<file path="config.mk">
export PLATFORM = asap7
export DESIGN_NAME = ym_bus_sequencer_flat
export DESIGN_NICKNAME = d
export VERILOG_FILES = /design/src/rtl/turbofm_pkg.sv /design/src/rtl/ym_bus_sequencer_if.sv /design/src/rtl/ym_recovery_timer.sv /design/src/rtl/ym_bus_sequencer.sv /design/src/flat_wrapper.sv
export SDC_FILE = /design/constraint.sdc
export NUM_CORES = 1
export LEC_CHECK = 0
export ABC_AREA = 0
export BUFFER_PORTS_ARGS = -buffer_cell BUFx4_ASAP7_75t_R
export CAP_MARGIN = 0
export CELL_PAD_IN_SITES_DETAIL_PLACEMENT = 0
export CELL_PAD_IN_SITES_GLOBAL_PLACEMENT = 1
export CORE_ASPECT_RATIO = 0.6
export CORE_MARGIN = 1.2
export CORE_UTILIZATION = 50
export CORNER = WC
export CTS_CLUSTER_DIAMETER = 5
export DETAILED_ROUTE_END_ITERATION = 10
export HOLD_SLACK_MARGIN = 3.0
export PLACE_DENSITY = 0.95
export RECOVER_POWER = 25
export SLEW_MARGIN = 0
export SYNTH_ARGS = -nofsm -noshare
export SYNTH_HDL_FRONTEND = slang
export SYNTH_SLANG_ARGS = --single-unit
</file>
<file path="constraint.sdc">
# times in ps, capacitances in fF
create_clock -name fclk -period 1010 [get_ports fclk]
set_input_delay 101 -clock fclk [delete_from_list [all_inputs] [get_ports fclk]]
set_output_delay 101 -clock fclk [all_outputs]
set_load 2 [all_outputs]
</file>
<file path="src/rtl/turbofm_pkg.sv">
// Shared types for the YM/SAA bus sequencer: device codes, FSM states,
// the buffered request record and the idle level of the chip strobe pins.
package turbofm_pkg;

  typedef enum logic [1:0] {
    DEV_YM1  = 2'd0,
    DEV_YM2  = 2'd1,
    DEV_SAA  = 2'd2,
    DEV_NONE = 2'd3
  } dev_e;

  typedef enum logic [2:0] {
    ST_IDLE    = 3'd0,
    ST_WAITRDY = 3'd1,
    ST_SETUP   = 3'd2,
    ST_STROBE  = 3'd3,
    ST_HOLD    = 3'd4
  } state_e;

  localparam int unsigned DEF_T_SETUP      = 32'd1;
  localparam int unsigned DEF_T_STROBE     = 32'd4;
  localparam int unsigned DEF_T_HOLD       = 32'd1;
  localparam int unsigned DEF_YM_ADDR_WAIT = 32'd137;
  localparam int unsigned DEF_YM_DATA_WAIT = 32'd664;

  typedef struct packed {
    logic       wr;
    dev_e       dev;
    logic       a0;
    logic [7:0] wdata;
  } req_t;

  typedef struct packed {
    logic ymcs1_n;
    logic ymcs2_n;
    logic ymrd_n;
    logic ymwr_n;
    logic yma0;
    logic saacs_n;
    logic saawr_n;
    logic saaa0;
  } pins_t;

  localparam pins_t PINS_IDLE = 8'b1111_0110;

  function automatic logic is_ym(input dev_e d);
    return (d == DEV_YM1) || (d == DEV_YM2);
  endfunction

endpackage

</file>
<file path="src/rtl/ym_bus_sequencer_if.sv">
// Request side and chip-bus side of the sequencer; the sequencer is the slave,
// the AY bus decoder / chip models are the master.
interface ym_bus_sequencer_if;
  logic       req_valid;
  logic       req_wr;
  logic [1:0] req_dev;
  logic       req_a0;
  logic [7:0] req_wdata;
  logic       busy;
  logic       overrun;
  logic       ovr_clr;
  logic [7:0] d_out;
  logic       d_oe;
  logic [7:0] d_in;
  logic [7:0] rd_data;
  logic       rd_valid;
  logic       ymcs1_n;
  logic       ymcs2_n;
  logic       ymrd_n;
  logic       ymwr_n;
  logic       yma0;
  logic       saacs_n;
  logic       saawr_n;
  logic       saaa0;

  modport slave (
    input  req_valid, req_wr, req_dev, req_a0, req_wdata, ovr_clr, d_in,
    output busy, overrun, d_out, d_oe, rd_data, rd_valid,
           ymcs1_n, ymcs2_n, ymrd_n, ymwr_n, yma0, saacs_n, saawr_n, saaa0
  );

  modport master (
    output req_valid, req_wr, req_dev, req_a0, req_wdata, ovr_clr, d_in,
    input  busy, overrun, d_out, d_oe, rd_data, rd_valid,
           ymcs1_n, ymcs2_n, ymrd_n, ymwr_n, yma0, saacs_n, saawr_n, saaa0
  );
endinterface

</file>
<file path="src/rtl/ym_recovery_timer.sv">
// Per-chip busy timer: loaded after a write, counts down to zero and holds there.
module ym_recovery_timer (
  input  logic       fclk,
  input  logic       ayres_n,
  input  logic       load,
  input  logic [9:0] load_val,
  output logic       ready
);
  logic [9:0] count_q, count_d;

  // reload on a finished write, otherwise saturating decrement
  always_comb begin
    count_d = count_q;
    if (load) begin
      count_d = load_val;
    end else if (count_q != 10'd0) begin
      count_d = count_q - 10'd1;
    end else begin
      count_d = 10'd0;
    end
  end

  // count register
  always_ff @(posedge fclk or negedge ayres_n) begin
    if (!ayres_n) begin
      count_q <= 10'd0;
    end else begin
      count_q <= count_d;
    end
  end

  assign ready = (count_q == 10'd0);
endmodule

</file>
<file path="src/rtl/ym_bus_sequencer.sv">
// Turns one-cycle AY bus requests into timed CS/A0/strobe cycles on the two YM
// chips and the SAA, honouring each YM chip's post-write recovery time.
module ym_bus_sequencer
  import turbofm_pkg::*;
#(
  parameter int unsigned T_SETUP      = DEF_T_SETUP,
  parameter int unsigned T_STROBE     = DEF_T_STROBE,
  parameter int unsigned T_HOLD       = DEF_T_HOLD,
  parameter int unsigned YM_ADDR_WAIT = DEF_YM_ADDR_WAIT,
  parameter int unsigned YM_DATA_WAIT = DEF_YM_DATA_WAIT
) (
  input logic               fclk,
  input logic               ayres_n,
  ym_bus_sequencer_if.slave bus
);
  state_e     state_q, state_d;
  logic [3:0] cnt_q, cnt_d;
  req_t       buf_q, buf_d, cur_q, cur_d, req_in;
  logic       buf_full_q, buf_full_d, overrun_q, overrun_d, busy_q, busy_d;
  logic [7:0] rd_data_q, rd_data_d, d_out_q, d_out_d;
  logic       rd_valid_q, rd_valid_d, d_oe_q, d_oe_d;
  pins_t      pins_q, pins_d;
  logic       req_ok, consume, can_load, tgt_ready, status_rd, capture;
  logic       ld_ym1, ld_ym2, ym1_ready, ym2_ready, cs_act, strobe_act;
  logic [9:0] rec_val;

  // request buffer; a request landing on the consume edge still gets in
  always_comb begin
    req_in     = '{wr: bus.req_wr, dev: dev_e'(bus.req_dev), a0: bus.req_a0, wdata: bus.req_wdata};
    req_ok     = bus.req_valid && (req_in.dev != DEV_NONE);
    consume    = (state_q == ST_IDLE) && buf_full_q;
    can_load   = !buf_full_q || consume;
    buf_d      = buf_q;
    buf_full_d = buf_full_q;
    if (req_ok && can_load && !((req_in.dev == DEV_SAA) && !req_in.wr)) begin
      buf_d      = req_in;
      buf_full_d = 1'b1;
    end else if (consume) begin
      buf_full_d = 1'b0;
    end else begin
      buf_full_d = buf_full_q;
    end
    if (req_ok && !can_load) begin
      overrun_d = 1'b1;
    end else if (bus.ovr_clr) begin
      overrun_d = 1'b0;
    end else begin
      overrun_d = overrun_q;
    end
  end

  // sequencing FSM; status reads bypass the recovery wait
  always_comb begin
    state_d   = state_q;
    cnt_d     = cnt_q;
    cur_d     = cur_q;
    capture   = 1'b0;
    ld_ym1    = 1'b0;
    ld_ym2    = 1'b0;
    rec_val   = cur_q.a0 ? 10'(YM_DATA_WAIT) : 10'(YM_ADDR_WAIT);
    status_rd = is_ym(cur_q.dev) && !cur_q.wr && !cur_q.a0;
    case (cur_q.dev)
      DEV_YM1: tgt_ready = ym1_ready || status_rd;
      DEV_YM2: tgt_ready = ym2_ready || status_rd;
      default: tgt_ready = 1'b1;
    endcase
    case (state_q)
      ST_IDLE: begin
        if (buf_full_q) begin
          state_d = ST_WAITRDY;
          cur_d   = buf_q;
        end else begin
          state_d = ST_IDLE;
        end
      end
      ST_WAITRDY: begin
        if (tgt_ready) begin
          state_d = ST_SETUP;
          cnt_d   = 4'd0;
        end else begin
          state_d = ST_WAITRDY;
        end
      end
      ST_SETUP: begin
        if (cnt_q == 4'(T_SETUP - 32'd1)) begin
          state_d = ST_STROBE;
          cnt_d   = 4'd0;
        end else begin
          cnt_d = cnt_q + 4'd1;
        end
      end
      ST_STROBE: begin
        if (cnt_q == 4'(T_STROBE - 32'd1)) begin
          state_d = ST_HOLD;
          cnt_d   = 4'd0;
          capture = !cur_q.wr;
        end else begin
          cnt_d = cnt_q + 4'd1;
        end
      end
      ST_HOLD: begin
        if (cnt_q == 4'(T_HOLD - 32'd1)) begin
          state_d = ST_IDLE;
          cnt_d   = 4'd0;
          ld_ym1  = cur_q.wr && (cur_q.dev == DEV_YM1);
          ld_ym2  = cur_q.wr && (cur_q.dev == DEV_YM2);
        end else begin
          cnt_d = cnt_q + 4'd1;
        end
      end
      default: begin
        state_d = ST_IDLE;
        cnt_d   = 4'd0;
      end
    endcase
  end

  // pin levels follow the next state so every output leaves a flop
  always_comb begin
    cs_act     = (state_d == ST_SETUP) || (state_d == ST_STROBE) || (state_d == ST_HOLD);
    strobe_act = (state_d == ST_STROBE);
    pins_d     = PINS_IDLE;
    if (cs_act) begin
      case (cur_d.dev)
        DEV_YM1: begin
          pins_d.ymcs1_n = 1'b0;
          pins_d.yma0    = cur_d.a0;
          pins_d.ymwr_n  = !(strobe_act && cur_d.wr);
          pins_d.ymrd_n  = !(strobe_act && !cur_d.wr);
        end
        DEV_YM2: begin
          pins_d.ymcs2_n = 1'b0;
          pins_d.yma0    = cur_d.a0;
          pins_d.ymwr_n  = !(strobe_act && cur_d.wr);
          pins_d.ymrd_n  = !(strobe_act && !cur_d.wr);
        end
        DEV_SAA: begin
          pins_d.saacs_n = 1'b0;
          pins_d.saaa0   = cur_d.a0;
          pins_d.saawr_n = !(strobe_act && cur_d.wr);
        end
        default: pins_d = PINS_IDLE;
      endcase
    end else begin
      pins_d = PINS_IDLE;
    end
    d_oe_d     = cs_act && cur_d.wr && (cur_d.dev != DEV_NONE);
    d_out_d    = d_oe_d ? cur_d.wdata : 8'h00;
    busy_d     = buf_full_d || (state_d != ST_IDLE);
    rd_valid_d = capture;
    rd_data_d  = capture ? bus.d_in : rd_data_q;
  end

  // state and output registers
  always_ff @(posedge fclk or negedge ayres_n) begin
    if (!ayres_n) begin
      state_q    <= ST_IDLE;
      cnt_q      <= 4'd0;
      buf_q      <= '0;
      cur_q      <= '0;
      buf_full_q <= 1'b0;
      overrun_q  <= 1'b0;
      busy_q     <= 1'b0;
      rd_data_q  <= 8'h00;
      rd_valid_q <= 1'b0;
      d_out_q    <= 8'h00;
      d_oe_q     <= 1'b0;
      pins_q     <= PINS_IDLE;
    end else begin
      state_q    <= state_d;
      cnt_q      <= cnt_d;
      buf_q      <= buf_d;
      cur_q      <= cur_d;
      buf_full_q <= buf_full_d;
      overrun_q  <= overrun_d;
      busy_q     <= busy_d;
      rd_data_q  <= rd_data_d;
      rd_valid_q <= rd_valid_d;
      d_out_q    <= d_out_d;
      d_oe_q     <= d_oe_d;
      pins_q     <= pins_d;
    end
  end

  ym_recovery_timer u_rec_ym1 (.fclk(fclk), .ayres_n(ayres_n), .load(ld_ym1), .load_val(rec_val), .ready(ym1_ready));
  ym_recovery_timer u_rec_ym2 (.fclk(fclk), .ayres_n(ayres_n), .load(ld_ym2), .load_val(rec_val), .ready(ym2_ready));

  assign bus.busy     = busy_q;
  assign bus.overrun  = overrun_q;
  assign bus.d_out    = d_out_q;
  assign bus.d_oe     = d_oe_q;
  assign bus.rd_data  = rd_data_q;
  assign bus.rd_valid = rd_valid_q;
  assign bus.ymcs1_n  = pins_q.ymcs1_n;
  assign bus.ymcs2_n  = pins_q.ymcs2_n;
  assign bus.ymrd_n   = pins_q.ymrd_n;
  assign bus.ymwr_n   = pins_q.ymwr_n;
  assign bus.yma0     = pins_q.yma0;
  assign bus.saacs_n  = pins_q.saacs_n;
  assign bus.saawr_n  = pins_q.saawr_n;
  assign bus.saaa0    = pins_q.saaa0;
endmodule

</file>
<file path="src/flat_wrapper.sv">
// flat-port wrapper written by rule: the top's interface ports become plain ports
module ym_bus_sequencer_flat import turbofm_pkg::*;
#(
  parameter int unsigned T_SETUP      = DEF_T_SETUP,
  parameter int unsigned T_STROBE     = DEF_T_STROBE,
  parameter int unsigned T_HOLD       = DEF_T_HOLD,
  parameter int unsigned YM_ADDR_WAIT = DEF_YM_ADDR_WAIT,
  parameter int unsigned YM_DATA_WAIT = DEF_YM_DATA_WAIT
)
  (fclk, ayres_n, bus_req_valid, bus_req_wr, bus_req_dev, bus_req_a0, bus_req_wdata, bus_ovr_clr, bus_d_in, bus_busy, bus_overrun, bus_d_out, bus_d_oe, bus_rd_data, bus_rd_valid, bus_ymcs1_n, bus_ymcs2_n, bus_ymrd_n, bus_ymwr_n, bus_yma0, bus_saacs_n, bus_saawr_n, bus_saaa0);
  ym_bus_sequencer_if bus_i ();
  input logic fclk;
  input logic ayres_n;
  input wire logic [$bits(bus_i.req_valid)-1:0] bus_req_valid;
  input wire logic [$bits(bus_i.req_wr)-1:0] bus_req_wr;
  input wire logic [$bits(bus_i.req_dev)-1:0] bus_req_dev;
  input wire logic [$bits(bus_i.req_a0)-1:0] bus_req_a0;
  input wire logic [$bits(bus_i.req_wdata)-1:0] bus_req_wdata;
  input wire logic [$bits(bus_i.ovr_clr)-1:0] bus_ovr_clr;
  input wire logic [$bits(bus_i.d_in)-1:0] bus_d_in;
  output wire logic [$bits(bus_i.busy)-1:0] bus_busy;
  output wire logic [$bits(bus_i.overrun)-1:0] bus_overrun;
  output wire logic [$bits(bus_i.d_out)-1:0] bus_d_out;
  output wire logic [$bits(bus_i.d_oe)-1:0] bus_d_oe;
  output wire logic [$bits(bus_i.rd_data)-1:0] bus_rd_data;
  output wire logic [$bits(bus_i.rd_valid)-1:0] bus_rd_valid;
  output wire logic [$bits(bus_i.ymcs1_n)-1:0] bus_ymcs1_n;
  output wire logic [$bits(bus_i.ymcs2_n)-1:0] bus_ymcs2_n;
  output wire logic [$bits(bus_i.ymrd_n)-1:0] bus_ymrd_n;
  output wire logic [$bits(bus_i.ymwr_n)-1:0] bus_ymwr_n;
  output wire logic [$bits(bus_i.yma0)-1:0] bus_yma0;
  output wire logic [$bits(bus_i.saacs_n)-1:0] bus_saacs_n;
  output wire logic [$bits(bus_i.saawr_n)-1:0] bus_saawr_n;
  output wire logic [$bits(bus_i.saaa0)-1:0] bus_saaa0;
  assign bus_i.req_valid = bus_req_valid;
  assign bus_i.req_wr = bus_req_wr;
  assign bus_i.req_dev = bus_req_dev;
  assign bus_i.req_a0 = bus_req_a0;
  assign bus_i.req_wdata = bus_req_wdata;
  assign bus_i.ovr_clr = bus_ovr_clr;
  assign bus_i.d_in = bus_d_in;
  assign bus_busy = bus_i.busy;
  assign bus_overrun = bus_i.overrun;
  assign bus_d_out = bus_i.d_out;
  assign bus_d_oe = bus_i.d_oe;
  assign bus_rd_data = bus_i.rd_data;
  assign bus_rd_valid = bus_i.rd_valid;
  assign bus_ymcs1_n = bus_i.ymcs1_n;
  assign bus_ymcs2_n = bus_i.ymcs2_n;
  assign bus_ymrd_n = bus_i.ymrd_n;
  assign bus_ymwr_n = bus_i.ymwr_n;
  assign bus_yma0 = bus_i.yma0;
  assign bus_saacs_n = bus_i.saacs_n;
  assign bus_saawr_n = bus_i.saawr_n;
  assign bus_saaa0 = bus_i.saaa0;
  ym_bus_sequencer #(.T_SETUP(T_SETUP), .T_STROBE(T_STROBE), .T_HOLD(T_HOLD), .YM_ADDR_WAIT(YM_ADDR_WAIT), .YM_DATA_WAIT(YM_DATA_WAIT)) u_core (.fclk(fclk), .ayres_n(ayres_n), .bus(bus_i));
endmodule
</file>
<file path="asap7_excerpts/config.mk">
# From asap7/config.mk (excerpt)
# A value set with ?= is a default, which the design's own settings replace.
export DONT_USE_CELLS          = *x1p*_ASAP7* *xp*_ASAP7*
export DONT_USE_CELLS          += SDF* ICG*
export IO_PLACER_H             ?= M4
export IO_PLACER_V             ?= M5
export MIN_ROUTING_LAYER       ?= M2
export MIN_CLK_ROUTING_LAYER   ?= M4
export MAX_ROUTING_LAYER       ?= M7
</file>
<file path="asap7_excerpts/tech.lef">
# From asap7/lef/asap7_tech_1x_201209.lef (excerpt)
LAYER M1
  TYPE ROUTING ;
  DIRECTION VERTICAL ;
  PITCH 0.036 ;
  WIDTH 0.018 ;
END M1
LAYER M2
  TYPE ROUTING ;
  DIRECTION HORIZONTAL ;
  WIDTH 0.018 ;
  PITCH 0.045 0.036 ;
END M2
LAYER M3
  TYPE ROUTING ;
  DIRECTION VERTICAL ;
  PITCH 0.036 ;
  WIDTH 0.018 ;
END M3
LAYER M4
  TYPE ROUTING ;
  DIRECTION HORIZONTAL ;
  PITCH 0.048 ;
  WIDTH 0.024 ;
END M4
LAYER M5
  TYPE ROUTING ;
  DIRECTION VERTICAL ;
  PITCH 0.048 ;
  WIDTH 0.024 ;
END M5
LAYER M6
  TYPE ROUTING ;
  DIRECTION HORIZONTAL ;
  PITCH 0.064 ;
  WIDTH 0.032 ;
END M6
LAYER M7
  TYPE ROUTING ;
  DIRECTION VERTICAL ;
  PITCH 0.064 ;
  WIDTH 0.032 ;
  TYPE ROUTING ;
  DIRECTION VERTICAL ;
END M7
# From asap7/lef/asap7sc7p5t_28_R_1x_220121a.lef (excerpt)
SITE asap7sc7p5t
  CLASS CORE ;
  SIZE 0.054 BY 0.270 ;
END asap7sc7p5t
</file>
<file path="asap7_excerpts/setRC.tcl">
# From asap7/setRC.tcl (excerpt)
# Resistance in kohm and capacitance in fF, per um of wire. Final timing uses extracted values instead.
set_layer_rc -layer M2 -resistance 4.62311E-02 -capacitance 1.84542E-01
set_layer_rc -layer M3 -resistance 3.63251E-02 -capacitance 1.53955E-01
set_layer_rc -layer M4 -resistance 2.03083E-02 -capacitance 1.89434E-01
set_layer_rc -layer M5 -resistance 1.93005E-02 -capacitance 1.71593E-01
set_layer_rc -layer M6 -resistance 1.18619E-02 -capacitance 1.76146E-01
set_layer_rc -layer M7 -resistance 1.25311E-02 -capacitance 1.47030E-01
set_wire_rc -signal -resistance 3.23151E-02 -capacitance 1.73323E-01
set_wire_rc -clock -resistance 5.13971E-02 -capacitance 1.44549E-01
</file>
<file path="asap7_excerpts/cells.lib">
/* An excerpt, not the whole library; the values are those that the flow read. Cells: for some kinds
   of gate, the type with the most instances after synthesis (run 1). Some cells of the worst setup
   path after layout (run 1) are included. Some of that path's arcs have their delay table, with
   only the index points near the path's slews and loads. Of an arc's conditions, only those that
   set its delay on the path are kept. All files have the units and conditions of the first. Other
   cells, attributes and tables are omitted. */
/* asap7/lib/NLDM/asap7sc7p5t_AO_RVT_SS_nldm_211120.lib.gz */
library (asap7sc7p5t_AO_RVT_SS_nldm_211120) {
  delay_model : table_lookup;
  capacitive_load_unit (1,ff);
  leakage_power_unit : "1pW";
  time_unit : "1ps";
  voltage_unit : "1V";
  nom_temperature : 100;
  nom_voltage : 0.63;
  operating_conditions (PVT_0P63V_100C) {
    process : 1;
    temperature : 100;
    voltage : 0.63;
  }
  lu_table_template (delay_template_7x7_x1) {
    variable_1 : input_net_transition;
    variable_2 : total_output_net_capacitance;
  }
  cell (AO21x1_ASAP7_75t_R) {
    area : 0.08748;
    leakage_power () {
      value : 1595.57;
    }
    pin (Y) {
      direction : output;
      function : "(A1 * A2) + (B)";
      timing () {
        related_pin : "B";
        timing_sense : positive_unate;
        timing_type : combinational;
        when : "(!A1 * A2)";
        cell_fall (delay_template_7x7_x1) {
          index_1 ("10, 20, 40");
          index_2 ("2.88, 5.76");
          values ( \
            "45.1118, 59.6041", \
            "47.4676, 61.9615", \
            "52.202, 66.7101" \
          );
        }
      }
    }
    pin (A1) {
      direction : input;
      capacitance : 0.514506;
    }
    pin (A2) {
      direction : input;
      capacitance : 0.528252;
    }
    pin (B) {
      direction : input;
      capacitance : 0.529141;
    }
  }
}
/* asap7/lib/NLDM/asap7sc7p5t_INVBUF_RVT_SS_nldm_220122.lib.gz */
library (asap7sc7p5t_INVBUF_RVT_SS_nldm_211120) {
  lu_table_template (delay_template_7x7_x1) {
    variable_1 : input_net_transition;
    variable_2 : total_output_net_capacitance;
  }
  cell (INVx1_ASAP7_75t_R) {
    area : 0.04374;
    leakage_power () {
      value : 707.158;
    }
    pin (Y) {
      direction : output;
      function : "!A";
    }
    pin (A) {
      direction : input;
      capacitance : 0.578766;
    }
  }
  cell (INVx2_ASAP7_75t_R) {
    area : 0.05832;
    pin (Y) {
      direction : output;
      function : "!A";
      timing () {
        related_pin : "A";
        timing_sense : negative_unate;
        timing_type : combinational;
        cell_rise (delay_template_7x7_x1) {
          index_1 ("40, 80, 160");
          index_2 ("2.88, 5.76");
          values ( \
            "26.0429, 36.1645", \
            "34.8508, 49.1032", \
            "46.119, 65.9546" \
          );
        }
      }
    }
    pin (A) {
      direction : input;
      capacitance : 1.10936;
    }
  }
}
/* asap7/lib/NLDM/asap7sc7p5t_SEQ_RVT_SS_nldm_220123.lib */
library (asap7sc7p5t_SEQ_RVT_SS_nldm_220123) {
  lu_table_template (delay_template_7x7) {
    variable_1 : input_net_transition;
    variable_2 : total_output_net_capacitance;
  }
  cell (DFFASRHQNx1_ASAP7_75t_R) {
    area : 0.37908;
    leakage_power () {
      value : 4004.39;
    }
    pin (QN) {
      direction : output;
      function : "IQN";
      timing () {
        related_pin : "CLK";
        timing_sense : non_unate;
        timing_type : rising_edge;
        cell_fall (delay_template_7x7) {
          index_1 ("20, 40, 80");
          index_2 ("2.88, 5.76");
          values ( \
            "109.433, 129.978", \
            "116.347, 136.878", \
            "127.4, 147.952" \
          );
        }
      }
    }
    pin (CLK) {
      direction : input;
      capacitance : 0.433982;
    }
    pin (D) {
      direction : input;
      capacitance : 0.527811;
    }
    pin (RESETN) {
      direction : input;
      capacitance : 0.704025;
    }
    pin (SETN) {
      direction : input;
      capacitance : 1.02641;
    }
    ff (IQN,IQNN) {
      clear : "!SETN";
      clocked_on : "CLK";
      next_state : "!D";
      preset : "!RESETN";
    }
  }
}
/* asap7/lib/NLDM/asap7sc7p5t_SIMPLE_RVT_SS_nldm_211120.lib.gz */
library (asap7sc7p5t_SIMPLE_RVT_SS_nldm_211120) {
  lu_table_template (delay_template_7x7_x1) {
    variable_1 : input_net_transition;
    variable_2 : total_output_net_capacitance;
  }
  cell (AND2x2_ASAP7_75t_R) {
    area : 0.08748;
    pin (Y) {
      direction : output;
      function : "(A * B)";
      timing () {
        related_pin : "B";
        timing_sense : positive_unate;
        timing_type : combinational;
        cell_fall (delay_template_7x7_x1) {
          index_1 ("40, 80, 160");
          index_2 ("1.44, 2.88, 5.76");
          values ( \
            "40.9098, 45.5245, 53.4123", \
            "52.0512, 57.0897, 65.2995", \
            "67.3305, 72.7524, 81.4372" \
          );
        }
      }
    }
    pin (A) {
      direction : input;
      capacitance : 0.447496;
    }
    pin (B) {
      direction : input;
      capacitance : 0.490388;
    }
  }
  cell (NAND2x1_ASAP7_75t_R) {
    area : 0.08748;
    pin (Y) {
      direction : output;
      function : "(!A) + (!B)";
      timing () {
        related_pin : "A";
        timing_sense : negative_unate;
        timing_type : combinational;
        cell_fall (delay_template_7x7_x1) {
          index_1 ("40, 80, 160, 320");
          index_2 ("5.76, 11.52");
          values ( \
            "42.6, 67.7948", \
            "52.6073, 78.271", \
            "67.6634, 98.083", \
            "88.6727, 127.749" \
          );
        }
      }
    }
    pin (A) {
      direction : input;
      capacitance : 0.924899;
    }
    pin (B) {
      direction : input;
      capacitance : 0.924444;
    }
  }
}
</file>
# After elaboration in Yosys (flattened, before gate mapping)
# Cells that the tools add are included.
# word_totals
inputBits	24
reg_bits	80
elab_cells	123
output_inout_bits	28
# op_classes
n_mux	34
n_addsub	3
bitwise_logic	1
reduce_logical	43
eq_ne	15
# ops
operator	count
10-bit 2-to-1 mux	5
12-bit 2-to-1 mux	2
10-bit logical NOT	2
10-bit nonzero test	2
10-bit by 1-bit subtractor with 10-bit output (second input constant)	2
8-bit 2-to-1 mux	2
4-bit case mux with 4 select lines	1
3-bit 2-to-1 mux	5
3-bit case mux with 5 select lines	1
1-bit logical AND	14
1-bit 2-to-1 mux	13
3-bit by 2-bit == test with 1-bit output (second input constant)	4
4-bit 2-to-1 mux	3
1-bit logical NOT	9
1-bit logical OR	7
3-bit == test (second input constant)	2
4-bit by 1-bit adder with 4-bit output (second input constant)	1
2-bit by 1-bit == test with 1-bit output (second input constant)	2
2-bit == test (second input constant)	2
4-bit by 2-bit == test with 1-bit output (second input constant)	1
2-bit logical NOT	2
4-bit logical NOT	1
2-bit inequality test (second input constant)	2
2-bit OR reduction	2
other kinds (9)	9

# Longest topological paths before layout
# Gate-level depths: netlist (run 1).
# logic_depth
depth_word	14
ltp_mapped	8
ltp_nobuf	6

# Hierarchy
# From an unflattened synthesis (run 1), not the netlist that was laid out.
# hier_totals
cells_unflattened	353
area_unflattened_um2	55.521
# modules_own_cells
mod	cells_per_inst	n_inst	area_per_inst_um2	seq_area_each_um2
ym_bus_sequencer	259	1	39.308	22.745
ym_recovery_timer	47	2	8.106	3.791

# Worst setup path after synthesis (run 1)
# Ideal clock, no wire load.
# synth_path
path_type	register to register
start	reg u_core.u_rec_ym2.count_q[0]
end	reg u_core.d_out_q[0], in the netlist u_core.bus.d_out[0]
synth_period_minus_slack_ps	436.4
stages_incl_launch_ff	7
arrival_time_ps	403.2
path_buffers	1
setup_time_ps	33.2
required_time_ps	976.8
slack_ps	573.6
cell_sequence	DFFASRHQNx1 -> AND5x2 -> AND5x2 -> OA31x2 -> OA211x2 -> BUFx12f -> AND2x4
# synth_via
elab_chain_cells	11
elab_cells_between_ends	13
classes_between	eq/ne (3); mux (4); reduce/logical (6)
# synth_rtl
item	line	source
start: declaration	ym_recovery_timer.sv:9	logic [9:0] count_q, count_d;
start signal: assignment	ym_recovery_timer.sv:28	count_q <= count_d;
10-bit logical NOT *	ym_recovery_timer.sv:32	assign ready = (count_q == 10'd0);
1-bit logical OR *	ym_bus_sequencer.sv:64	DEV_YM2: tgt_ready = ym2_ready || status_rd;
1-bit case mux with 2 select lines *	ym_bus_sequencer.sv:62	case (cur_q.dev)
2-bit 2-to-1 mux *	ym_bus_sequencer.sv:77	if (tgt_ready) begin
3-bit case mux with 5 select lines *	ym_bus_sequencer.sv:67	case (state_q)
3-bit by 2-bit == test with 1-bit output	ym_bus_sequencer.sv:120	cs_act = (state_d == ST_SETUP) || (state_d == ST_STROBE) || (state_d == ST_HOLD);
1-bit logical OR	ym_bus_sequencer.sv:120	
1-bit logical OR *	ym_bus_sequencer.sv:120	
1-bit logical AND * (2 in series)	ym_bus_sequencer.sv:147	d_oe_d = cs_act && cur_d.wr && (cur_d.dev != DEV_NONE);
via u_core.d_oe_d	ym_bus_sequencer.sv:21	logic rd_valid_q, rd_valid_d, d_oe_q, d_oe_d;
8-bit 2-to-1 mux *	ym_bus_sequencer.sv:148	d_out_d = d_oe_d ? cur_d.wdata : 8'h00;
via u_core.d_out_d[0]	ym_bus_sequencer.sv:20	logic [7:0] rd_data_q, rd_data_d, d_out_q, d_out_d;
end signal: assignment	ym_bus_sequencer.sv:179	d_out_q <= d_out_d;
end: declaration	ym_bus_sequencer.sv:20	
# Mark *: on every way through the listed nets, which the timed path passes. The rest lies on a longest branch.
# A chain may end at the register's enable or synchronous reset.

# Cells and area after synthesis (run 1), for the excerpt's cell types
# synth_cells_by_type
cell	count	total_area_um2
DFFASRHQNx1	80	30.326
INVx1	46	2.012
AO21x1	29	2.537
NAND2x1	15	1.312
AND2x2	14	1.225
INVx2	2	0.117
other types (34)	158	17.729
all cells	344	55.258

# Worst setup path after layout (run 1), arc by arc
# Extracted parasitics: loads include the wires, and delays are computed at the effective capacitance, not at the whole load.
# layout_path_start
path_type	register to register
launch_clk_at_ps	91.5
# layout_arcs
cell	pins	edge_in_out	input_wire_delay_ps	input_transition_ps	output_load_fF	arc_delay_ps	out_arrival_ps
DFFASRHQNx1	CLK -> QN	rise -> fall	0.0	34.1	4.31	124.3	215.8
INVx1	A -> Y	fall -> rise	0.2	76.5	8.62	87.0	303.1
NAND2x1	A -> Y	rise -> fall	0.6	137.6	10.64	87.3	391.0
AND2x2	B -> Y	fall -> fall	1.7	124.0	0.68	57.7	450.4
AO21x1	B -> Y	fall -> fall	0.1	16.5	3.57	50.0	500.4
INVx2	A -> Y	fall -> rise	0.2	44.8	4.17	31.6	532.2
AND4x1	A -> Y	rise -> rise	0.3	40.7	0.66	48.0	580.6
# layout_path_end
arrival_time_ps	580.6
required_time_ps	1072.6
slack_ps	491.9

==> results.sh, run 1 <==
export IMPL_grt_busiest_layer="M2"
export IMPL_ys_seq_elements=80
export IMPL_rrSetupSlack_ps=492
export IMPL_post_cts_resized=0
export IMPL_fin_crit_sh_pct=51.3
export IMPL_ff2ff_path_depth=6
export IMPL_start_util_pct=52.3
export IMPL_finalSetupViolCount=0
export IMPL_synth_fa_ha_area_share_pct=0
export IMPL_netlist_instances=344
export IMPL_hold_viol=0
export IMPL_synth_comb_area_leader="simple AND/OR/NAND/NOR gates"
export IMPL_cp_end_kind="register"
export IMPL_max_stage_delay_ps=124
export IMPL_io_buffers=51
export IMPL_synth_ff_type="DFFASRHQNx1"
export IMPL_cts_buffer_depth=2
export IMPL_layout_common_cells="DFFASRHQNx1, TIEHIx1, BUFx4, INVx1, AO21x1"
export IMPL_critical_path_slowest_cell="DFFASRHQNx1"
export IMPL_grt_pass1_vias=3176
export IMPL_startpoint_type="register"
export IMPL_grt_use_total_pct=7.33
export IMPL_fin_tns_setup_ps=0
export IMPL_violations="slew limit"
export IMPL_clock_root_buffer="BUFx4"
export IMPL_grt_max_degree=52
export IMPL_drc=0
export IMPL_crit_required_ps=1073
export IMPL_grtUsagem4_pct=2.79
export IMPL_critPathKind="register to register"
export IMPL_cp_max_fo=13
export IMPL_final_nets=497
export IMPL_cts_setup_buffers=0
export IMPL_fp_row_count=29
export IMPL_cts_buffers=9
export IMPL_area_delta_synth_final_pct=19.0
export IMPL_post_route_cell_area_um2=65.8
export IMPL_cts_sinks=80
export IMPL_num_io_pins=52
export IMPL_worstSkewPairLatency_ps=92
export IMPL_dp_hpwl_um=743
export IMPL_die_h_um=10.5
export IMPL_hold_depth=2
export IMPL_async_flop_share_pct=100
export IMPL_rsz0062_at_grt="no"
export IMPL_p_per_area_nw_per_um2=5080
export IMPL_tritoncts="built"
export IMPL_postRouteAntennaNets=0
export IMPL_htreeDepth=3
export IMPL_die_x_um=16.0
export IMPL_viasPerCell=6.62
export IMPL_wl_per_cell_um=1.83
export IMPL_synth_xor_area_share_pct=2.32
export IMPL_grt_overflow_total=0
export IMPL_irDropWorstVdd_mv=1.42
export IMPL_cp_num_buf_inv=2
export IMPL_ys_warn_count=1
export IMPL_vias=3541
export IMPL_drt_first_iter_violations=98
export IMPL_yosysSeqAreaShare_pct=54.9
export IMPL_synth_compound_area_share_pct=14.5
export IMPL_dpl_worst_slack_ps=505
export IMPL_cts_clk_slew_worst_paths_ps=36
export IMPL_synth_avg_cell_area_um2=0.161
export IMPL_die_area_um2=168
export IMPL_worst_pin_slew_ps=354
export IMPL_antenna_cells=0
export IMPL_power_leakage_nw=625
export IMPL_maxSlewViolCount=52
export IMPL_r2r_start="u_core.buf_full_q"
export IMPL_fmax_mhz=1930
export IMPL_worst_ep_arrival_time_ps=581
export IMPL_ctsHoldBuffers=0
export IMPL_dr_pass1_iters=3
export IMPL_worst_hold_path_endpoint="u_core.buf_q[0]"
export IMPL_hp_class="input port to register"
export IMPL_synth_simple_gate_area_share_pct=21.5
export IMPL_synth_distinct_cells=40
export IMPL_grt_m2_usage_pct=18.3
export IMPL_r2r_end="u_core.bus.saaa0"
export IMPL_cap_violations=0
export IMPL_dpl_cell_area_um2=64.2
export IMPL_worst_slack_ps=492
export IMPL_finalWeightedCongestion=0.554
export IMPL_finalCriticalPeriod_ps=518
export IMPL_gr_usage_m3_pct=12.9
export IMPL_coreArea_um2=106
export IMPL_drive_above_1_share_pct=27.3
export IMPL_routed_wl_um=978
export IMPL_worstHoldStart="bus_req_wdata[0]"
export IMPL_grt_pass1_wl_um=1590
export IMPL_synth_area_um2=55.3
export IMPL_slew_headroom_pct=-10.7
export IMPL_finalClockSkew_ps=6.09
export IMPL_status="finished with violations"
export IMPL_worstPathCellList="INVx1, NAND2x1, AND2x2, AO21x1, INVx2, AND4x1"
export IMPL_crit_family="simple AND/OR/NAND/NOR gates"
[cell type report]
| cell class | instances | area (um2) |
|---|---|---|
| clock buffers | 13 | 1.44 |
| clock inverters | 2 | 0.160 |
| fillers | 538 | 39.9 |
| inverters | 49 | 2.20 |
| multi-input cells | 201 | 21.2 |
| flip-flops and latches | 80 | 30.3 |
| well taps | 58 | 1.69 |
| tie cells | 80 | 3.50 |
| repair buffers | 52 | 5.25 |
[through the flow]
stage,hold slack [ps],power [mW],instances,utilization (%)
6_report,46.2,0.334,535,62.2
5_1_grt,39.7,0.347,535,62.2
4_1_cts,42.4,0.334,535,62.2
3_5_place_dp,82.8,0.291,520,60.7
3_3_place_gp,82.9,0.288,520,60.7
2_1_floorplan,58.2,0.268,423,-
[power breakdown]
group          internal [mW]  switching [mW]
Combinational         0.0793          0.0689
Sequential             0.114          0.0270
Clock                 0.0206          0.0235
[cell families (layout without fill, tap and decap cells)]
kind of cell / count (synthesis) / count (layout)
buffers and inverters: 62 / 116
and+or+nand+nor: 117 / 117
DFF: 80 / 80
AOI/OAI and AO/OA: 76 / 76
other: 1 / 80
xor gates and xnor gates: 8 / 8
[flip-flops by register name (all words and copies together), names as in the netlist]
| signal | count |
|---|---|
| u_core.bus.rd_valid | 1 |
| u_core.bus.ymrd_n | 1 |
| u_core.bus.d_out | 8 |
| u_core.buf_q | 12 |
| u_core.bus.rd_data | 8 |
| u_core.bus.busy | 1 |
| u_core.bus.yma0 | 1 |
| u_core.cnt_q | 4 |
| u_core.u_rec_ym1.count_q | 10 |
| u_core.state_q | 3 |
| u_core.bus.d_oe | 1 |
| u_core.bus.ymcs2_n | 1 |
| u_core.bus.saawr_n | 1 |
| u_core.bus.overrun | 1 |
| u_core.buf_full_q | 1 |
| u_core.u_rec_ym2.count_q | 10 |
| u_core.cur_q | 12 |
| u_core.bus.ymcs1_n | 1 |
| u_core.bus.saaa0 | 1 |
| u_core.bus.ymwr_n | 1 |
| u_core.bus.saacs_n | 1 |
[worst max path at each step]
stage / depth (start not counted) / to / slack (ps) / start
after global placement: 6 / u_core.bus.saaa0 / 525 / u_core.buf_full_q
final: 6 / u_core.bus.saaa0 / 492 / u_core.buf_full_q
after CTS: 6 / u_core.bus.saaa0 / 500 / u_core.buf_full_q
after global routing: 6 / u_core.bus.saaa0 / 482 / u_core.buf_full_q
after detailed placement: 6 / u_core.bus.saaa0 / 505 / u_core.buf_full_q
after floorplan: 6 / u_core.bus.d_out[0] / 574 / u_core.u_rec_ym2.count_q[0]
[synthesized netlist by cell type, types with 7 or more instances]
| master | instances | area, um2 |
|---|---|---|
| AO21x1 | 29 | 2.54 |
| AND3x1 | 22 | 1.92 |
| DFFASRHQNx1 | 80 | 30.3 |
| AND2x2 | 14 | 1.22 |
| AOI21x1 | 17 | 1.98 |
| NAND2x1 | 15 | 1.31 |
| NOR2x1 | 24 | 2.10 |
| AND2x4 | 8 | 1.17 |
| INVx1 | 46 | 2.01 |
| OR3x1 | 10 | 0.875 |
| AND4x1 | 7 | 0.714 |
| OA21x2 | 13 | 1.33 |
| XNOR2x2 | 7 | 1.12 |
[layer usage]
layer | part of all wire [%] | wire, um
M2 | 41 | 399
M3 | 45 | 439
M4 | 11 | 111
M5 | 2.9 | 28
M6 | 0 | 0
M7 | 0 | 0
No activity file was read; power rests on OpenSTA's default activity.
==> run 2, diff against run 1 <==
Settings changed: ABC_AREA 0 to 1, CORE_UTILIZATION 50 to 47, PLACE_DENSITY 0.95 to 0.92.
Clock period 1010 ps to 515 ps, I/O delays scaled along.
==> run 2 against run 1 <==
Against the previous run:
- the run still ends with slew limit unresolved
- sequential share of layout area decreased by 1.9 points
- fmax grew 11%
- combinational power up 130%
- critical endpoint is now u_core.bus.busy
- largest cell class unchanged
- largest power group unchanged
==> results.sh, run 2 <==
export IMPL_fmax_mhz=2140
export IMPL_grt_overflow_total=0
export IMPL_clock_root_buffer="BUFx4"
export IMPL_dr_wl_m3_um=438
export IMPL_num_io_pins=52
export IMPL_ys_top_cells_by_count="DFFASRHQNx1, INVx1, AO21x1, NOR2x1, NAND2x1"
export IMPL_power_leakage_nw=628
export IMPL_yosysTopAreaCell="DFFASRHQNx1"
export IMPL_dr_pass1_iters=3
export IMPL_yosysSeqAreaShare_pct=54.5
export IMPL_antenna_cells=0
export IMPL_hp_class="input port to register"
export IMPL_async_flop_share_pct=100
export IMPL_layout_common_cells="DFFASRHQNx1, TIEHIx1, INVx1, BUFx4, AO21x1"
export IMPL_drc=0
export IMPL_drt_first_iter_violations=90
export IMPL_slew_headroom_pct=-26.7
export IMPL_synth_avg_cell_area_um2=0.148
export IMPL_p_per_area_nw_per_um2=10300
export IMPL_wl_per_cell_um=1.66
export IMPL_io_buffers=51
export IMPL_post_cts_resized=0
export IMPL_die_area_um2=178
export IMPL_violations="slew limit"
export IMPL_synth_most_common_cell="DFFASRHQNx1"
export IMPL_cts_buffers=9
export IMPL_final_nets=550
export IMPL_htreeDepth=3
export IMPL_dp_hpwl_um=756
export IMPL_ys_warn_count=1
export IMPL_hold_viol=0
export IMPL_finalClockSkew_ps=7.10
export IMPL_die_x_um=16.4
export IMPL_synthTopCellsByArea="DFFASRHQNx1, AO21x1, NOR2x1"
export IMPL_finalSetupViolCount=0
export IMPL_cap_violations=0
export IMPL_m2_length_um=397
export IMPL_crit_required_ps=580
export IMPL_die_h_um=10.8
export IMPL_route_m4_wl_um=117
export IMPL_synth_ff_type="DFFASRHQNx1"
export IMPL_worst_pin_slew_ps=405
export IMPL_startpoint_type="register"
export IMPL_grt_use_total_pct=7.16
export IMPL_vias=3557
export IMPL_cts_buffer_depth=2
export IMPL_worst_ep_arrival_time_ps=533
export IMPL_irDropWorstVdd_mv=2.48
export IMPL_status="finished with violations"
export IMPL_fin_tns_setup_ps=0
export IMPL_fin_crit_sh_pct=90.8
export IMPL_finalCriticalPeriod_ps=468
export IMPL_layoutNonFillerInstCount=591
export IMPL_fp_row_count=30
export IMPL_cp_end_kind="register"
export IMPL_grt_max_degree=58
export IMPL_synth_top_cell_area_share_pct=54.5
export IMPL_cts_sinks=80
export IMPL_finalWeightedCongestion=0.577
export IMPL_tritoncts="built"
export IMPL_maxSlewViolCount=58
export IMPL_dpl_cell_area_um2=65.8
export IMPL_start_util_pct=49.1
export IMPL_coreArea_um2=113
export IMPL_reg_top3="u_core.buf_q: 12 flops, u_core.cur_q: 12 flops"
export IMPL_drive_above_1_share_pct=25.8
export IMPL_grt_pass1_vias=3358
export IMPL_netlist_instances=376
export IMPL_routed_wl_um=982
export IMPL_viasPerCell=6.02
export IMPL_grt_pass1_wl_um=1590
export IMPL_cts_clk_slew_worst_paths_ps=37
export IMPL_dp_cells=562
export IMPL_postRouteAntennaNets=0
export IMPL_synth_distinct_cells=24
export IMPL_ys_seq_elements=80
export IMPL_post_route_cell_area_um2=68.6
export IMPL_synth_area_um2=55.6
export IMPL_critPathKind="register to register"
export IMPL_rsz0062_at_grt="no"
export IMPL_cp_max_fo=10
export IMPL_worstSkewPairLatency_ps=94
export IMPL_area_delta_synth_final_pct=23.3
run 2: cell types whose count changed after synthesis, moves of 7 or more:
cell	before	now
NAND2x1	15	25
OAI21x1	5	21
INVx1	46	70
AND4x1	7	0
AO21x1	29	44
AND2x4	8	0
NOR2x1	24	39
AND3x1	22	14
AOI21x1	17	7
run 2: cells by family after synthesis:
group                  share of synthesized area (%)
AND/OR/NAND/NOR                                 19.6
AO/OA/AOI/OAI                                   15.8
buffers and inverters                           7.18
flip-flops                                      54.5
XOR/XNOR                                        2.88
other                                         0.0786
run 2: path summary, 6_finish.rpt:
| path | slack, ps | start | endpoint | cells past startpoint |
|---|---|---|---|---|
| max in group asynchronous | 228 | ayres_n | u_core.u_rec_ym2.count_q[9] | 3 |
| min reg2reg | 82 | u_core.u_rec_ym1.count_q[9] | u_core.u_rec_ym1.count_q[9] | 1 |
| max reg2reg | 47 | u_core.cnt_q[1] | u_core.bus.busy | 9 |
| max | 47 | u_core.cnt_q[1] | u_core.bus.busy | 9 |
| min | 15 | bus_d_in[1] | u_core.bus.rd_data[1] | 3 |
| min in group asynchronous | 57 | ayres_n | u_core.u_rec_ym1.count_q[2] | 2 |
run 2: what timing repair did:
item / 4_1_cts / 5_1_grt
setup buffers: 0 / 0
hold buffers: 13 / 0
hold endpoints to repair: 36 / 0
run 2: layer usage:
layer	track usage [%]	share of wire, %
M7	0	0
M6	0	0
M5	1.83	2.9
M4	3.63	12
M3	12.6	45
M2	17.2	40
run 2: worst max-delay path, stage by stage (launching register included):
cell and delay (ps):
DFFASRHQNx1 118, NOR2x1 36, AND2x2 39, INVx1 20, NOR2x2 37, AO21x1 65, INVx1 29, NAND3x1 47
INVx1 24, NAND2x1 21
run 2: area by class of cell:
type,instances,area [um2]
well taps,60,1.75
tie cells,80,3.50
inverters,72,3.18
repair buffers,71,6.66
multi-input cells,212,21.3
flip-flops and latches,80,30.3
clock buffers,13,1.68
clock inverters,3,0.248
fillers,626,44.7
run 2: where the power goes:
group          internal [mW]  leakage, nW  switching (mW)
Sequential             0.225          185          0.0430
Clock                 0.0496         33.8          0.0487
Combinational          0.158          408           0.181
run 2: through the flow:
stage	setup WS, ps	hold WS (ps)	power (mW)	util [%]
final	47.2	14.9	0.706	60.6
after global placement	64.5	81.3	0.605	58.0
after detailed placement	53.2	83.1	0.610	58.0
after CTS	49.1	12.5	0.708	60.6
after floorplan	90.0	8.66	0.542	-
after global routing	31.5	8.00	0.734	60.6
==> run 3, diff against run 2 <==
Settings changed: CORE_UTILIZATION 47 to 43, PLACE_DENSITY 0.92 to 0.89.
Clock period 515 ps to 380 ps, I/O delays scaled along.
==> run 3 against run 2 <==
Against the previous run:
- the run ends with setup timing unresolved
- die area increased by 7.6%
- non-clock buffer count is 86 higher
- first-iteration DRC count up 30%
- final cell count rose by 15%
- design area rose by 14%
- sequential cell count unchanged
- clock skew fell by 0.24 ps
- critical endpoint is now u_core.bus.d_out[4]
==> results.sh, run 3 (synthesis results as in run 2) <==
export IMPL_status="finished with violations"
export IMPL_reg_top3="u_core.buf_q: 12 flops, u_core.cur_q: 12 flops"
export IMPL_dp_cells=619
export IMPL_cp_max_fo=9
export IMPL_die_x_um=17.1
export IMPL_ff2ff_path_depth=8
export IMPL_worst_slack_ps=-20.1
export IMPL_drc=0
export IMPL_finalWeightedCongestion=0.545
export IMPL_vias=4016
export IMPL_post_route_cell_area_um2=77.9
export IMPL_clock_root_buffer="BUFx4"
export IMPL_drive_above_1_share_pct=40.7
export IMPL_swShare_pct=38.0
export IMPL_wl_per_cell_um=1.69
export IMPL_critical_path_slowest_cell="DFFASRHQNx1"
export IMPL_cp_end_kind="register"
export IMPL_layoutNonFillerInstCount=681
export IMPL_cp_common_cell="OAI21x1"
export IMPL_start_util_pct=44.0
export IMPL_htreeDepth=3
export IMPL_grt_pass1_wl_um=1740
export IMPL_grt_use_total_pct=7.12
export IMPL_num_io_pins=52
export IMPL_startpoint_type="register"
export IMPL_worstPathCellList="AND3x4, NAND2x2, BUFx3, OAI21x1, AOI21x1, OAI21x1, BUFx6f, NOR2x1"
export IMPL_hold_depth=3
export IMPL_cts_buffer_depth=2
export IMPL_finalSetupViolCount=23
export IMPL_coreArea_um2=126
export IMPL_power_leakage_nw=828
export IMPL_max_stage_delay_ps=101
export IMPL_critPathKind="register to register"
export IMPL_tritoncts="built"
export IMPL_p_per_area_nw_per_um2=14000
export IMPL_viasPerCell=5.90
export IMPL_drt_first_iter_violations=117
export IMPL_postRouteAntennaNets=0
export IMPL_fmax_mhz=2500
export IMPL_cts_clk_slew_worst_paths_ps=37
export IMPL_maxSlewViolCount=0
export IMPL_m2_length_um=455
export IMPL_slew_headroom_pct=23.1
export IMPL_p_int_mw=0.678
export IMPL_die_area_um2=192
export IMPL_crit_family="simple AND/OR/NAND/NOR gates"
export IMPL_route_m4_wl_um=119
export IMPL_hp_class="input port to register"
export IMPL_dr_pass1_iters=3
export IMPL_cts_sinks=80
export IMPL_worst_pin_slew_ps=246
export IMPL_final_nets=636
export IMPL_power_share_combinational_pct=55.7
export IMPL_irDropWorstVdd_mv=4.32
export IMPL_worst_ep_arrival_time_ps=464
export IMPL_grt_pass1_vias=3696
export IMPL_grt_max_degree=36
export IMPL_power_mw=1.09
export IMPL_area_delta_synth_final_pct=40.1
export IMPL_cap_violations=0
export IMPL_hold_viol=0
export IMPL_rsz0062_at_grt="yes"
export IMPL_crit_required_ps=444
export IMPL_p_sw_mw=0.416
export IMPL_io_buffers=51
export IMPL_cts_buffers=9
export IMPL_violations="setup timing"
export IMPL_p_seq_share_pct=32.3
export IMPL_cp_num_buf_inv=2
export IMPL_power_frac_clock_pct=11.9
export IMPL_layout_common_cells="BUFx2, DFFASRHQNx1, TIEHIx1, INVx1, BUFx4"
export IMPL_finalClockSkew_ps=6.86
export IMPL_worstSkewPairLatency_ps=93
export IMPL_crit_cells=8
export IMPL_dr_wl_m3_um=552
export IMPL_die_h_um=11.2
export IMPL_fp_row_count=32
export IMPL_dpl_cell_area_um2=70.3
export IMPL_fin_crit_sh_pct=105
export IMPL_grt_overflow_total=0
export IMPL_routed_wl_um=1150
export IMPL_dp_hpwl_um=802
export IMPL_hold_slack_ps=8.28
export IMPL_finalCriticalPeriod_ps=400
export IMPL_antenna_cells=0
==> run 3: per-stage QoR <==
| stage | TNS (ps) | utilization, % | setup slack (ps) |
|---|---|---|---|
| 2_1_floorplan | -557 | - | -44.6 |
| 3_3_place_gp | -96.2 | 55.6 | -9.83 |
| 3_5_place_dp | -268 | 55.6 | -14.9 |
| 4_1_cts | -133 | 59.1 | -13.6 |
| 5_1_grt | -614 | 61.6 | -30.5 |
| 6_report | -243 | 61.6 | -20.1 |
==> run 3: final timing paths <==
check	end	start	slack, ps
worst max-delay path	u_core.bus.d_out[4]	u_core.state_q[0]	-20
worst min-delay path	u_core.buf_q[8]	bus_req_a0	8
worst max register to register	u_core.bus.d_out[4]	u_core.state_q[0]	-20
worst min register to register	u_core.u_rec_ym1.count_q[9]	u_core.u_rec_ym1.count_q[9]	81
max in group asynchronous	u_core.u_rec_ym2.count_q[8]	ayres_n	184
min in group asynchronous	u_core.bus.ymwr_n	ayres_n	22
==> run 3: repair_timing <==
action                                  4_1_cts  5_1_grt
resized for setup                            10       49
hold buffers                                 24        2
setup buffers                                 7       12
endpoints found under the setup margin       42       49
endpoints found under the hold margin        60        2
gates cloned                                  0        3
pin swaps                                     7       18
==> run 3: final cells by class <==
class | count | area, um2
Clock buffer | 13 | 1.60
Clock inverter | 3 | 0.248
Fill cell | 629 | 48.5
Inverter | 72 | 3.34
Multi-Input combinational cell | 212 | 22.7
Sequential cell | 80 | 30.3
Tap cell | 64 | 1.87
Tie cell | 80 | 3.50
Timing Repair Buffer | 157 | 14.4
==> run 3: power by group through the flow <==
stage                     sequential (mW)  combinational, mW  clock (mW)
after global placement              0.355              0.533           0
after detailed placement            0.356              0.540           0
final                               0.354              0.610       0.131
after CTS                           0.350              0.553       0.132
after global routing                0.358              0.637       0.139
after floorplan                     0.359              0.378           0
==> run 3: worst min-delay path: stages <==
cell and delay [ps]:
BUFx2 23, BUFx4 37, AO21x1 30
==> run 3: per-layer routing <==
metal	GRT usage (%)	vias to the layer above	part of all wire [%]
M2	17.1	2189	39
M7	0	-	0
M3	13.8	226	48
M5	1.67	0	2.3
M4	2.37	45	10
M6	0	0	0
M1	-	1556	-
